### src/rtl/adder_pkg.sv
// Shared types for the pipelined adder/subtractor.
package adder_pkg;

    typedef enum logic {
        ADD = 1'b0,
        SUB = 1'b1
    } op_e;

endpackage

### src/rtl/rca_slice.sv
// Combinational W-bit ripple-carry slice; also exposes the carry into its MSB.
module rca_slice #(
    parameter int W = 4
) (
    input  logic [W-1:0] a_i,
    input  logic [W-1:0] b_i,
    input  logic         c_i,
    output logic [W-1:0] o_o,
    output logic         c_o,
    output logic         c_msb_o
);

    logic [W:0] carry;

    // NOTE: every always_comb output gets a default first so no path can infer a latch.
    always_comb begin
        carry    = '0;
        o_o      = '0;
        carry[0] = c_i;
        for (int i = 0; i < W; i++) begin
            o_o[i]       = a_i[i] ^ b_i[i] ^ carry[i];
            carry[i + 1] = (a_i[i] & b_i[i]) | (carry[i] & (a_i[i] ^ b_i[i]));
        end
    end

    assign c_o     = carry[W];
    assign c_msb_o = carry[W - 1];

endmodule

### src/rtl/pipelined_adder.sv
// N-bit adder/subtractor with the carry chain cut into STAGES registered ripple slices,
// valid/ready handshake and bubble-collapsing stall logic.
module pipelined_adder
    import adder_pkg::*;
#(
    parameter int N      = 16,
    parameter int STAGES = 4
) (
    input  logic         clk_i,
    input  logic         rst_ni,
    input  logic         valid_i,
    output logic         ready_o,
    input  logic [N-1:0] a_i,
    input  logic [N-1:0] b_i,
    input  logic         c_i,
    input  op_e          op_i,
    output logic         valid_o,
    input  logic         ready_i,
    output logic [N-1:0] o_o,
    output logic         c_o,
    output logic         ovf_o
);

    localparam int W = N / STAGES;

    if (N % STAGES != 0) begin : g_bad_cfg
        $error("pipelined_adder: STAGES must divide N");
    end

    logic [N-1:0]        b_eff;
    logic                cin_eff;

    logic [STAGES-1:0]   vld_q;
    logic [N-1:0]        a_q   [STAGES];
    logic [N-1:0]        b_q   [STAGES];
    logic [N-1:0]        res_q [STAGES];
    logic [STAGES-1:0]   cy_q;
    logic                cmsb_q;

    logic [N-1:0]        a_in   [STAGES];
    logic [N-1:0]        b_in   [STAGES];
    logic [N-1:0]        res_in [STAGES];
    logic [N-1:0]        res_d  [STAGES];
    logic [STAGES-1:0]   cin;
    logic [STAGES-1:0]   vld_in;
    logic [W-1:0]        sum    [STAGES];
    logic [STAGES-1:0]   cout;
    logic [STAGES-1:0]   cmsb;
    logic [STAGES-1:0]   load;
    logic                all_full;

    assign b_eff   = (op_i == SUB) ? ~b_i : b_i;
    assign cin_eff = (op_i == SUB) ? 1'b1 : c_i;

    for (genvar k = 0; k < STAGES; k++) begin : g_stage
        if (k == 0) begin : g_first
            assign a_in[k]   = a_i;
            assign b_in[k]   = b_eff;
            assign cin[k]    = cin_eff;
            assign vld_in[k] = valid_i;
            assign res_in[k] = '0;
        end else begin : g_next
            assign a_in[k]   = a_q[k-1];
            assign b_in[k]   = b_q[k-1];
            assign cin[k]    = cy_q[k-1];
            assign vld_in[k] = vld_q[k-1];
            assign res_in[k] = res_q[k-1];
        end

        rca_slice #(.W(W)) u_slice (
            .a_i     (a_in[k][k*W +: W]),
            .b_i     (b_in[k][k*W +: W]),
            .c_i     (cin[k]),
            .o_o     (sum[k]),
            .c_o     (cout[k]),
            .c_msb_o (cmsb[k])
        );
    end

    always_comb begin
        for (int k = 0; k < STAGES; k++) begin
            res_d[k]            = res_in[k];
            res_d[k][k*W +: W]  = sum[k];
        end
    end

    // Stage k may load unless it and every stage after it are full and the sink stalls.
    always_comb begin
        all_full = 1'b1;
        load     = '0;
        for (int k = STAGES - 1; k >= 0; k--) begin
            all_full = all_full & vld_q[k];
            load[k]  = ready_i | ~all_full;
        end
    end

    // NOTE: state uses non-blocking assignments, and the data registers are reset too so outputs read 0 after reset.
    always_ff @(posedge clk_i or negedge rst_ni) begin
        if (!rst_ni) begin
            vld_q  <= '0;
            cy_q   <= '0;
            cmsb_q <= 1'b0;
            for (int k = 0; k < STAGES; k++) begin
                a_q[k]   <= '0;
                b_q[k]   <= '0;
                res_q[k] <= '0;
            end
        end else begin
            for (int k = 0; k < STAGES; k++) begin
                if (load[k]) begin
                    vld_q[k] <= vld_in[k];
                    if (vld_in[k]) begin
                        a_q[k]   <= a_in[k];
                        b_q[k]   <= b_in[k];
                        res_q[k] <= res_d[k];
                        cy_q[k]  <= cout[k];
                    end
                end
            end
            if (load[STAGES-1] && vld_in[STAGES-1]) begin
                cmsb_q <= cmsb[STAGES-1];
            end
        end
    end

    assign ready_o = load[0];
    assign valid_o = vld_q[STAGES-1];
    assign o_o     = res_q[STAGES-1];
    assign c_o     = cy_q[STAGES-1];
    assign ovf_o   = cmsb_q ^ cy_q[STAGES-1];

endmodule

### config.mk
export PLATFORM = asap7
export DESIGN_NAME = pipelined_adder
export DESIGN_NICKNAME = d
export VERILOG_FILES = /design/src/rtl/adder_pkg.sv /design/src/rtl/rca_slice.sv /design/src/rtl/pipelined_adder.sv
export SDC_FILE = /design/constraint.sdc
export NUM_CORES = 1
export LEC_CHECK = 0
export BUFFER_PORTS_ARGS = -buffer_cell BUFx2_ASAP7_75t_R
export CAP_MARGIN = 0
export CORE_MARGIN = 2.5
export CORE_UTILIZATION = 52
export CORNER = WC
export DETAILED_ROUTE_END_ITERATION = 16
export GPL_TIMING_DRIVEN = 0
export PLACE_DENSITY = 0.8
export SETUP_SLACK_MARGIN = 10.0
export SYNTH_ARGS = -nofsm -noshare
export SYNTH_HDL_FRONTEND = slang
export SYNTH_HIERARCHICAL = 1
export SYNTH_MINIMUM_KEEP_SIZE = 0
export SYNTH_SLANG_ARGS = --single-unit
### constraint.sdc
# times in ps, capacitances in fF
create_clock -name clk_i -period 700 [get_ports clk_i]
set_input_delay 210 -clock clk_i [delete_from_list [all_inputs] [get_ports clk_i]]
set_output_delay 210 -clock clk_i [all_outputs]
set_load 5 [all_outputs]
Yosys cells after proc, flatten, opt, wreduce, memory -nomap -nowiden
Cells that the tools add are included.
Word-level totals
  register bits after elaboration: 145
  input bits: 38
  output and inout port bits: 20
  logic and storage cells: 119
Operators by class
  multiplexer cells: 2
  bitwise gates (word level): 93
  reductions and logical operators: 5
Operator list (count)
  bitwise AND 1 bit: 35
  bitwise XOR 1 bit: 33
  OR 1 bit: 20
  2-to-1 mux 16 bit: 1
  inverter 16 bit: 1
  AND reduction 2 bit: 4
  inverter 1 bit: 4
  logical AND 1 bit: 1
  2-to-1 mux 1 bit: 1

Depth between registers and ports, before layout
Gate-level depths: netlist of run 1.
  word-level depth: 11
  gate-level depth with buffers: 13
  depth with buffers taken out: 11

Hierarchy
The synthesis of run 1 kept the hierarchy.
Modules (own cells, without submodules)
  pipelined_adder: instances 1, cells each 401, area an instance 65.129 sq um, sequential area each 36.771 sq um
  rca_slice: instances 4, cells each 12, area an instance 1.400 sq um, sequential area each 0.000 sq um

Worst setup path before layout of run 1
No wires, ideal clock.
  path kind: in2reg
  start: input op_i
  end: register res_q, in the netlist res_d[35]
  setup time: 34.5 ps
  arrival: 692.6 ps
  data required time: 665.5 ps
  path slack: -27.1 ps
  stages: 12
  buffers on the path: 2
  cells stage by stage: BUFx2 BUFx2 XOR2x2 FAx1 INVx3 FAx1 INVx3 FAx1 INVx3 FAx1 INVx3 AO21x1
RTL lines
  from (decl): RTL line pipelined_adder.sv:16  | input op_e op_i,
  to (signal, indexed assignment): RTL line pipelined_adder.sv:115  | res_q[k] <= res_d[k];
  to (decl): RTL line pipelined_adder.sv:36  | logic [N-1:0] res_q [STAGES];

Worst setup path after layout of run 1
  start: input ready_i
  end: output ready_o
Between the ends
  cells in the longest elaborated chain, start to end: 1
RTL lines
  from (decl): RTL line pipelined_adder.sv:18  | input logic ready_i,
  OR 1 bit: RTL line pipelined_adder.sv:93  | load[k] = ready_i | ~all_full;
  to (decl): RTL line pipelined_adder.sv:12  | output logic ready_o,
Every way passes these cells.

==> impl_metrics.env, run 1 <==
export IMPL_result_of_the_run="completed"
export IMPL_setup_reg_to_reg_worst_slack_ps=174
export IMPL_gp_congestion=0.549
export IMPL_wl_final_um=1160
export IMPL_postSynthCellCount=449
export IMPL_setup_slack_ps=35.4
export IMPL_ir_drop_worst_case_vdd_mv=1.80
export IMPL_area_growth_pct=18.8
export IMPL_worstPathRequired_ps=490
export IMPL_crit_path_capture_type="output pin"
export IMPL_first_global_vias=4005
export IMPL_post_route_cells_drive_above_1_share_pct=32.5
export IMPL_route_vias_total=4187
export IMPL_achievable_frequency_mhz=1500
export IMPL_worst_clock_skew_ps=7.04
export IMPL_coreArea_um2=132
export IMPL_period_share_pct=94.9
export IMPL_cts_tree="built"
export IMPL_most_frequent_cells_in_the_layout="97 x DFFASRHQNx1_ASAP7_75t_R, 97 x TIEHIx1_ASAP7_75t_R, 71 x BUFx2_ASAP7_75t_R"
export IMPL_cts_htree_levels=3
export IMPL_ys_warnings_count=36
export IMPL_cellPowerDensity_nw_per_um2=5610
export IMPL_finish_net_count=668
export IMPL_numCtsBuffers=9
export IMPL_clock_root_buffer="BUFx4_ASAP7_75t_R"
export IMPL_finalCriticalPeriod_ps=665
export IMPL_path_delay_family="buffers and inverters"
export IMPL_drt_wirelength_per_cell_um=1.65
export IMPL_area_of_the_die_um2=278
export IMPL_worst_path_buf_inv=4
export IMPL_drc=0
export IMPL_die_span_in_y_um=16.7
export IMPL_drt_antenna_net_count=0
export IMPL_io_pins=58
export IMPL_clock_latency_ps=96
export IMPL_worst_path_largest_cell_delay_ps=85
export IMPL_grt_overflow_total=0
export IMPL_tightestPinTransition_ps=112
export IMPL_timing_critical_path_cells="BUFx2, OR5x1, BUFx6f, BUFx6f, BUFx2"
export IMPL_grt_setup_unrepaired="no"
export IMPL_portBuffers=56
export IMPL_report_final_hold_viol_count=0
export IMPL_grtUsageTotal_pct=5.33
export IMPL_drv_max_cap_violation_count=0
export IMPL_cpMaxStageDelayCell="OR5x1_ASAP7_75t_R"
export IMPL_post_synthesis_sequential_area_ratio_pct=52.0
export IMPL_post_synth_cell_area_avg_um2=0.158
export IMPL_start_util_pct=53.7
export IMPL_die_w_um=16.7
export IMPL_postCtsSetupRepairBufs=0
export IMPL_cts_repair_resize_count=0
export IMPL_worst_ep_arrival_time_ps=455
export IMPL_setup_viol_count_final=0
export IMPL_grt_max_degree=42
export IMPL_routed_via_density=5.96
export IMPL_cts_reportedPaths_clkPinSlew_ps=40
export IMPL_cts_hold_fix_buffers=0
export IMPL_fillCellCount=666
export IMPL_max_slew_headroom_pct=65.0
export IMPL_drt_first_pass_iters=2
export IMPL_antenna_cells=0
export IMPL_hp_class="reg -> reg"
export IMPL_worstSetupPathType="in -> out"
export IMPL_grt_pass1_wl_um=1970
export IMPL_ys_ff_latch=97
export IMPL_initialDrtViolationCount=104
export IMPL_worst_path_max_fanout=10
export IMPL_whs_ps=79.2
export IMPL_post_synth_instance_area_um2=70.7
export IMPL_startpoint_class_of_the_critical_path="primary input"
export IMPL_static_leakage_power_uw=0.716
export IMPL_row_count=42
export IMPL_maximum_clock_insertion_buffer_count=2
export IMPL_dpl_hpwl_um=978
export IMPL_yosys_cell_types_count=27
export IMPL_flip_flop_and_latch_area_um2=36.8
export IMPL_max_slew_violations=0
export IMPL_multiInputGateArea_um2=26.4
export IMPL_cts_sinks=97
export IMPL_place_worst_setup_slack_ps=-8.97
final cells by class:
cell class	instances	share of cell area, %
buffer	29	3.52
clock buffer	12	1.60
clock inverter	4	0.382
inverter	89	5.74
multi-input combinational	233	31.4
sequential	97	43.8
tap	84	2.92
tie	97	5.05
timing repair buffer	58	5.66
power breakdown:
part	internal, µW	switching, µW	total (µW)
registers	179	24.8	204
logic	91.0	107	198
clock network	28.8	40.9	69.7
state kept, by name, indices dropped and copies added (netlist names):
signal  count
o_o        16
b_in       24
cmsb_q      1
vld_q       4
cy_q        4
res_d      24
a_in       24
metrics by stage:
step | instance area, µm² | TNS, ps | total power (µW) | utilization [%] | cells
finish | 84.0 | 0 | 472 | 63.8 | 703
global route | 84.0 | 0 | 492 | 63.8 | 703
CTS | 84.0 | 0 | 476 | 63.8 | 703
detailed placement | 82.4 | -8.97 | 409 | 62.6 | 687
global placement | 81.7 | -1.44 | 404 | 62.0 | 685
floorplan | 75.2 | 0 | 372 | - | 545
path summary, 6_finish.rpt:
check / from / depth (start not counted) / to
max: ready_i / 5 / ready_o
min: res_d[23]$_DFFE_PN0P_ / 1 / res_d[7]$_DFFE_PN0P_
max reg2reg: a_in[24]$_DFFE_PN0P_ / 11 / res_d[11]$_DFFE_PN0P_
min reg2reg: res_d[23]$_DFFE_PN0P_ / 1 / res_d[7]$_DFFE_PN0P_
max in group asynchronous: rst_ni / 2 / b_in[47]$_DFFE_PN0P_
min in group asynchronous: rst_ni / 1 / o_o[10]$_DFFE_PN0P_
synthesized netlist by cell type, drive strengths merged:
| cell | n | area share, % |
|---|---|---|
| OAI21 | 1 | 0.16 |
| XNOR2 | 8 | 1.8 |
| TIEHI | 1 | 0.062 |
| AND2 | 1 | 0.21 |
| OR3 | 15 | 1.9 |
| BUF | 29 | 3.9 |
| FA | 16 | 4.6 |
| NOR3 | 1 | 0.23 |
| OA21 | 43 | 6.2 |
| NOR2 | 3 | 0.45 |
| DFFASRHQN | 97 | 52 |
| OR2 | 2 | 0.25 |
| AOI21 | 64 | 11 |
| AO21 | 26 | 3.2 |
| OR4 | 1 | 0.14 |
| AND3 | 38 | 4.7 |
| OR5 | 1 | 0.16 |
| XOR2 | 9 | 2.0 |
| NAND2 | 4 | 0.66 |
| INV | 89 | 6.8 |
cells by family after synthesis:
group,after synthesis,share of synthesized area [%]
compound gates,134,20.1
xor+xnor,17,3.85
fa+ha+maj,16,4.62
buf+inv,118,10.7
flops,97,52.0
other cells,1,0.0618
simple gates,66,8.66
layer usage:
metal	track usage, %	wire length, µm	vias up
M7	0	0	-
M6	0	0	0
M5	1.63	29	0
M4	3.00	153	29
M3	10.3	564	189
M2	11.2	411	2344
M1	-	-	1625
No activity file was read; power rests on OpenSTA's default activity.
==> run 2, diff against run 1 <==
--- a/config.mk
+++ b/config.mk
@@ -8,11 +8,12 @@
 export BUFFER_PORTS_ARGS = -buffer_cell BUFx2_ASAP7_75t_R
 export CAP_MARGIN = 0
 export CORE_MARGIN = 2.5
-export CORE_UTILIZATION = 52
+export CORE_UTILIZATION = 40
 export CORNER = WC
+export CTS_CLUSTER_DIAMETER = 5
 export DETAILED_ROUTE_END_ITERATION = 16
 export GPL_TIMING_DRIVEN = 0
-export PLACE_DENSITY = 0.8
+export PLACE_DENSITY = 0.66
 export SETUP_SLACK_MARGIN = 10.0
 export SYNTH_ARGS = -nofsm -noshare
 export SYNTH_HDL_FRONTEND = slang
==> impl_metrics.env, run 2 (same netlist as run 1, synthesis figures left out) <==
export IMPL_place_worst_setup_slack_ps=-9.65
export IMPL_final_cell_area_um2=84.3
export IMPL_static_leakage_power_uw=0.716
export IMPL_clock_root_buffer="BUFx4_ASAP7_75t_R"
export IMPL_io_pins=58
export IMPL_drt_antenna_net_count=0
export IMPL_period_share_pct=95.1
export IMPL_die_w_um=18.3
export IMPL_setup_reg_to_reg_worst_slack_ps=169
export IMPL_grt_setup_unrepaired="no"
export IMPL_finish_cell_count_without_fillers=714
export IMPL_wl_final_um=1180
export IMPL_portBuffers=56
export IMPL_most_frequent_cells_in_the_layout="97 x DFFASRHQNx1_ASAP7_75t_R, 97 x TIEHIx1_ASAP7_75t_R, 70 x BUFx2_ASAP7_75t_R"
export IMPL_drt_wirelength_per_cell_um=1.65
export IMPL_dpl_hpwl_um=984
export IMPL_cts_tree="built"
export IMPL_startpoint_class_of_the_critical_path="primary input"
export IMPL_flip_flop_and_latch_area_um2=36.8
export IMPL_report_final_hold_viol_count=0
export IMPL_timing_hold_worst_start="b_in[31]$_DFFE_PN0P_"
export IMPL_antenna_cells=0
export IMPL_finalCriticalPeriod_ps=666
export IMPL_max_slew_headroom_pct=64.1
export IMPL_cts_reportedPaths_clkPinSlew_ps=40
export IMPL_ir_drop_worst_case_vdd_mv=1.51
export IMPL_coreArea_um2=171
export IMPL_route_vias_total=4111
export IMPL_postCtsSetupRepairBufs=0
export IMPL_cellPowerDensity_nw_per_um2=5590
export IMPL_tightestPinTransition_ps=115
export IMPL_worst_path_max_fanout=10
export IMPL_maximum_clock_insertion_buffer_count=2
export IMPL_cts_sinks=97
export IMPL_crit_path_capture_type="output pin"
export IMPL_initialDrtViolationCount=86
export IMPL_max_slew_violations=0
export IMPL_grtUsageTotal_pct=4.46
export IMPL_area_of_the_die_um2=335
export IMPL_grt_overflow_total=0
export IMPL_r2r_cells=11
export IMPL_finish_net_count=668
export IMPL_whs_ps=81.4
export IMPL_drt_first_pass_iters=2
export IMPL_finish_utilization_pct=49.2
export IMPL_result_of_the_run="completed"
export IMPL_worstPathRequired_ps=490
export IMPL_cts_hold_fix_buffers=0
export IMPL_achievable_frequency_mhz=1500
export IMPL_multiInputGateArea_um2=26.4
export IMPL_hp_class="reg -> reg"
export IMPL_grt_pass1_wl_um=1980
export IMPL_area_growth_pct=19.2
export IMPL_critical_path_reg2reg_endpoint="res_d[11]$_DFFE_PN0P_"
export IMPL_total_cell_area_at_the_placement_stage_um2=82.7
export IMPL_post_route_cells_drive_above_1_share_pct=32.4
export IMPL_drv_max_cap_violation_count=0
export IMPL_hold_path_sink="b_in[15]$_DFFE_PN0P_"
export IMPL_setup_viol_count_final=0
export IMPL_worstReg2RegStart="a_in[24]$_DFFE_PN0P_"
export IMPL_worstSetupPathType="in -> out"
export IMPL_start_util_pct=41.3
export IMPL_first_global_vias=3971
export IMPL_drc=0
export IMPL_fillCellCount=878
export IMPL_routed_via_density=5.76
export IMPL_die_span_in_y_um=18.3
export IMPL_setup_slack_ps=34.4
export IMPL_gp_congestion=0.536
export IMPL_timing_critical_path_from="ready_i"
export IMPL_worst_hold_path_num_cells=1
export IMPL_worst_ep_arrival_time_ps=456
export IMPL_clock_latency_ps=96
export IMPL_grt_max_degree=39
export IMPL_numCtsBuffers=9
export IMPL_worst_clock_skew_ps=6.76
export IMPL_numPlacedInstances=699
export IMPL_cts_repair_resize_count=0
export IMPL_row_count=48
export IMPL_cts_htree_levels=3
-- run 2: changes by cell type in the layout (fill, tap and decap cells not counted), sizes merged --
cell	change
BUF	-1
-- run 2: how the worst max path moves through the flow --
stage	endpoint	slack (ps)	cells past startpoint
2_1_floorplan	res_d[35]$_DFFE_PN0P_	12	12
3_3_place_gp	res_d[35]$_DFFE_PN0P_	-5	12
3_5_place_dp	res_d[35]$_DFFE_PN0P_	-10	12
4_1_cts	ready_o	34	5
5_1_grt	ready_o	27	5
6_report	ready_o	34	5
-- run 2: critical path: stages --
cell,delay [ps]
BUFx2_ASAP7_75t_R,36
OR5x1_ASAP7_75t_R,84
BUFx6f_ASAP7_75t_R,39
BUFx6f_ASAP7_75t_R,35
BUFx2_ASAP7_75t_R,46
-- run 2: where the power goes --
group | internal [µW] | switching (µW) | total (µW)
sequential | 179 | 24.4 | 203
clock | 28.7 | 41.1 | 69.8
combinational | 91.0 | 107 | 199
total | 298 | 173 | 472
-- run 2: final cells by class --
cell class              instances  share of cell area (%)
plain buffers                  29                    3.51
clock buffers                  11                    1.54
clock inverters                 4                   0.380
inverters                      89                    5.72
multi-input cells             233                    31.3
flip-flops and latches         97                    43.6
well taps                      96                    3.32
tie cells                      97                    5.03
repair buffers                 58                    5.64
-- run 2: per-layer routing --
layer / wire length (µm) / vias to the layer above / global-route usage [%]
M1: - / 1624 / -
M2: 470 / 2298 / 9.84
M3: 537 / 162 / 8.15
M4: 143 / 27 / 2.65
M5: 28 / 0 / 1.31
M6: 0 / 0 / 0
M7: 0 / - / 0
-- run 2: metrics by stage --
step,power (µW),setup TNS [ps]
2_1_floorplan,372,0
3_3_place_gp,406,-5.45
3_5_place_dp,409,-9.65
4_1_cts,476,0
5_1_grt,492,0
6_report,472,0
==> run 3, diff against run 2 <==
--- a/config.mk
+++ b/config.mk
@@ -5,7 +5,7 @@
 export SDC_FILE = /design/constraint.sdc
 export NUM_CORES = 1
 export LEC_CHECK = 0
-export BUFFER_PORTS_ARGS = -buffer_cell BUFx2_ASAP7_75t_R
+export BUFFER_PORTS_ARGS = -buffer_cell BUFx3_ASAP7_75t_R
 export CAP_MARGIN = 0
 export CORE_MARGIN = 2.5
 export CORE_UTILIZATION = 40
==> impl_metrics.env, run 3 (same netlist as run 1, synthesis figures left out) <==
export IMPL_result_of_the_run="completed"
export IMPL_post_route_cells_drive_above_1_share_pct=32.5
export IMPL_worstSetupPathType="in -> out"
export IMPL_worstPathRequired_ps=490
export IMPL_gp_congestion=0.535
export IMPL_drv_max_cap_violation_count=0
export IMPL_portBuffers=56
export IMPL_start_util_pct=41.3
export IMPL_area_growth_pct=21.0
export IMPL_cts_reportedPaths_clkPinSlew_ps=41
export IMPL_ir_drop_worst_case_vdd_mv=1.49
export IMPL_grt_overflow_total=0
export IMPL_dpl_hpwl_um=995
export IMPL_setup_reg_to_reg_worst_slack_ps=174
export IMPL_r2r_cells=11
export IMPL_grt_setup_unrepaired="no"
export IMPL_grt_pass1_wl_um=2030
export IMPL_worstReg2RegStart="a_in[24]$_DFFE_PN0P_"
export IMPL_cts_hold_fix_buffers=0
export IMPL_hp_class="reg -> reg"
export IMPL_routed_via_density=5.71
export IMPL_maximum_clock_insertion_buffer_count=2
export IMPL_postCtsSetupRepairBufs=0
export IMPL_critical_path_reg2reg_endpoint="res_d[11]$_DFFE_PN0P_"
export IMPL_critical_path_depth=5
export IMPL_tightestPinTransition_ps=135
export IMPL_fillCellCount=905
export IMPL_period_share_pct=93.4
export IMPL_worst_path_buf_inv=4
export IMPL_die_w_um=18.3
export IMPL_wl_final_um=1190
export IMPL_detailroute_wirelength_m4_um=133
export IMPL_route_layer_m2_wl_um=482
export IMPL_worst_ep_arrival_time_ps=444
export IMPL_detailroute_wirelength_m3_um=542
export IMPL_first_global_vias=3973
export IMPL_worst_path_max_fanout=10
export IMPL_cts_sinks=97
export IMPL_initialDrtViolationCount=88
export IMPL_route_vias_total=4085
export IMPL_timing_critical_path_cells="BUFx3, OR5x1, BUFx6f, BUFx6f, BUFx3"
export IMPL_io_pins=58
export IMPL_drt_first_pass_iters=3
export IMPL_coreArea_um2=171
export IMPL_cpMaxStageDelayCell="OR5x1_ASAP7_75t_R"
export IMPL_final_cell_area_um2=85.6
export IMPL_highest_signal_layer="M5"
export IMPL_drt_wirelength_per_cell_um=1.66
export IMPL_antenna_cells=0
export IMPL_die_span_in_y_um=18.3
export IMPL_startpoint_class_of_the_critical_path="primary input"
export IMPL_cts_tree="built"
export IMPL_total_cell_area_at_the_placement_stage_um2=83.5
export IMPL_worst_clock_skew_ps=6.64
export IMPL_fin_total_pwr_uw=490
export IMPL_finish_utilization_pct=49.9
export IMPL_drt_antenna_net_count=0
export IMPL_crit_path_capture_type="output pin"
export IMPL_area_of_the_die_um2=335
export IMPL_cellPowerDensity_nw_per_um2=5730
export IMPL_achievable_frequency_mhz=1530
export IMPL_max_slew_violations=0
export IMPL_timing_critical_path_from="ready_i"
export IMPL_finish_net_count=668
export IMPL_cts_repair_resize_count=0
export IMPL_clock_root_buffer="BUFx4_ASAP7_75t_R"
export IMPL_row_count=48
export IMPL_most_frequent_cells_in_the_layout="97 x DFFASRHQNx1_ASAP7_75t_R, 97 x TIEHIx1_ASAP7_75t_R, 64 x AOI21x1_ASAP7_75t_R"
export IMPL_finalCriticalPeriod_ps=654
export IMPL_drc=0
export IMPL_max_slew_headroom_pct=57.9
export IMPL_static_leakage_power_uw=0.753
export IMPL_cts_htree_levels=3
export IMPL_grt_max_degree=37
export IMPL_whs_ps=76.9
export IMPL_finish_cell_count_without_fillers=715
export IMPL_numPlacedInstances=699
export IMPL_grtUsageTotal_pct=4.55
export IMPL_report_final_hold_viol_count=0
export IMPL_numCtsBuffers=9
export IMPL_endpoint="ready_o"
export IMPL_worst_path_largest_cell_delay_ps=84
export IMPL_setup_viol_count_final=0
export IMPL_clock_latency_ps=96
export IMPL_path_delay_family="buffers and inverters"
==> run 3: per-stage QoR <==
stage          setup WS, ps  TNS (ps)
6_report               45.9         0
5_1_grt                38.3         0
4_1_cts                47.3         0
3_5_place_dp          -7.59     -7.59
3_3_place_gp          -5.06     -5.06
2_1_floorplan          12.2         0
==> run 3: worst min path at each step <==
stage / cells past startpoint / slack, ps / endpoint / startpoint
floorplan: 1 / 80 / b_in[47]$_DFFE_PN0P_ / b_in[47]$_DFFE_PN0P_
global placement: 1 / 82 / res_d[6]$_DFFE_PN0P_ / res_d[22]$_DFFE_PN0P_
detailed placement: 1 / 83 / res_d[6]$_DFFE_PN0P_ / res_d[22]$_DFFE_PN0P_
CTS: 1 / 77 / res_d[6]$_DFFE_PN0P_ / res_d[22]$_DFFE_PN0P_
global route: 1 / 80 / res_d[6]$_DFFE_PN0P_ / res_d[22]$_DFFE_PN0P_
finish: 1 / 77 / res_d[6]$_DFFE_PN0P_ / res_d[22]$_DFFE_PN0P_
==> run 3: power by group <==
part	switching (µW)	total, µW	internal (µW)
sequential	24.5	203	179
clock	41.0	82.6	41.6
combinational	108	204	96.3
==> run 3: area by class of cell <==
| cell class | count | area (µm²) | area share [%] |
|---|---|---|---|
| Inverter | 89 | 4.83 | 5.64 |
| Clock inverter | 2 | 0.160 | 0.187 |
| Buffer | 29 | 2.96 | 3.46 |
| Clock buffer | 14 | 1.91 | 2.23 |
| Multi-Input combinational cell | 233 | 26.4 | 30.8 |
| Tie cell | 97 | 4.24 | 4.96 |
| Sequential cell | 97 | 36.8 | 43.0 |
| Tap cell | 96 | 2.80 | 3.27 |
| Timing Repair Buffer | 58 | 5.55 | 6.49 |
==> run 3: layer usage <==
layer,up-vias,GRT usage [%]
M2,2278,10.1
M5,0,1.36
M1,1626,-
M3,154,8.28
M4,27,2.73
M7,-,0
M6,0,0
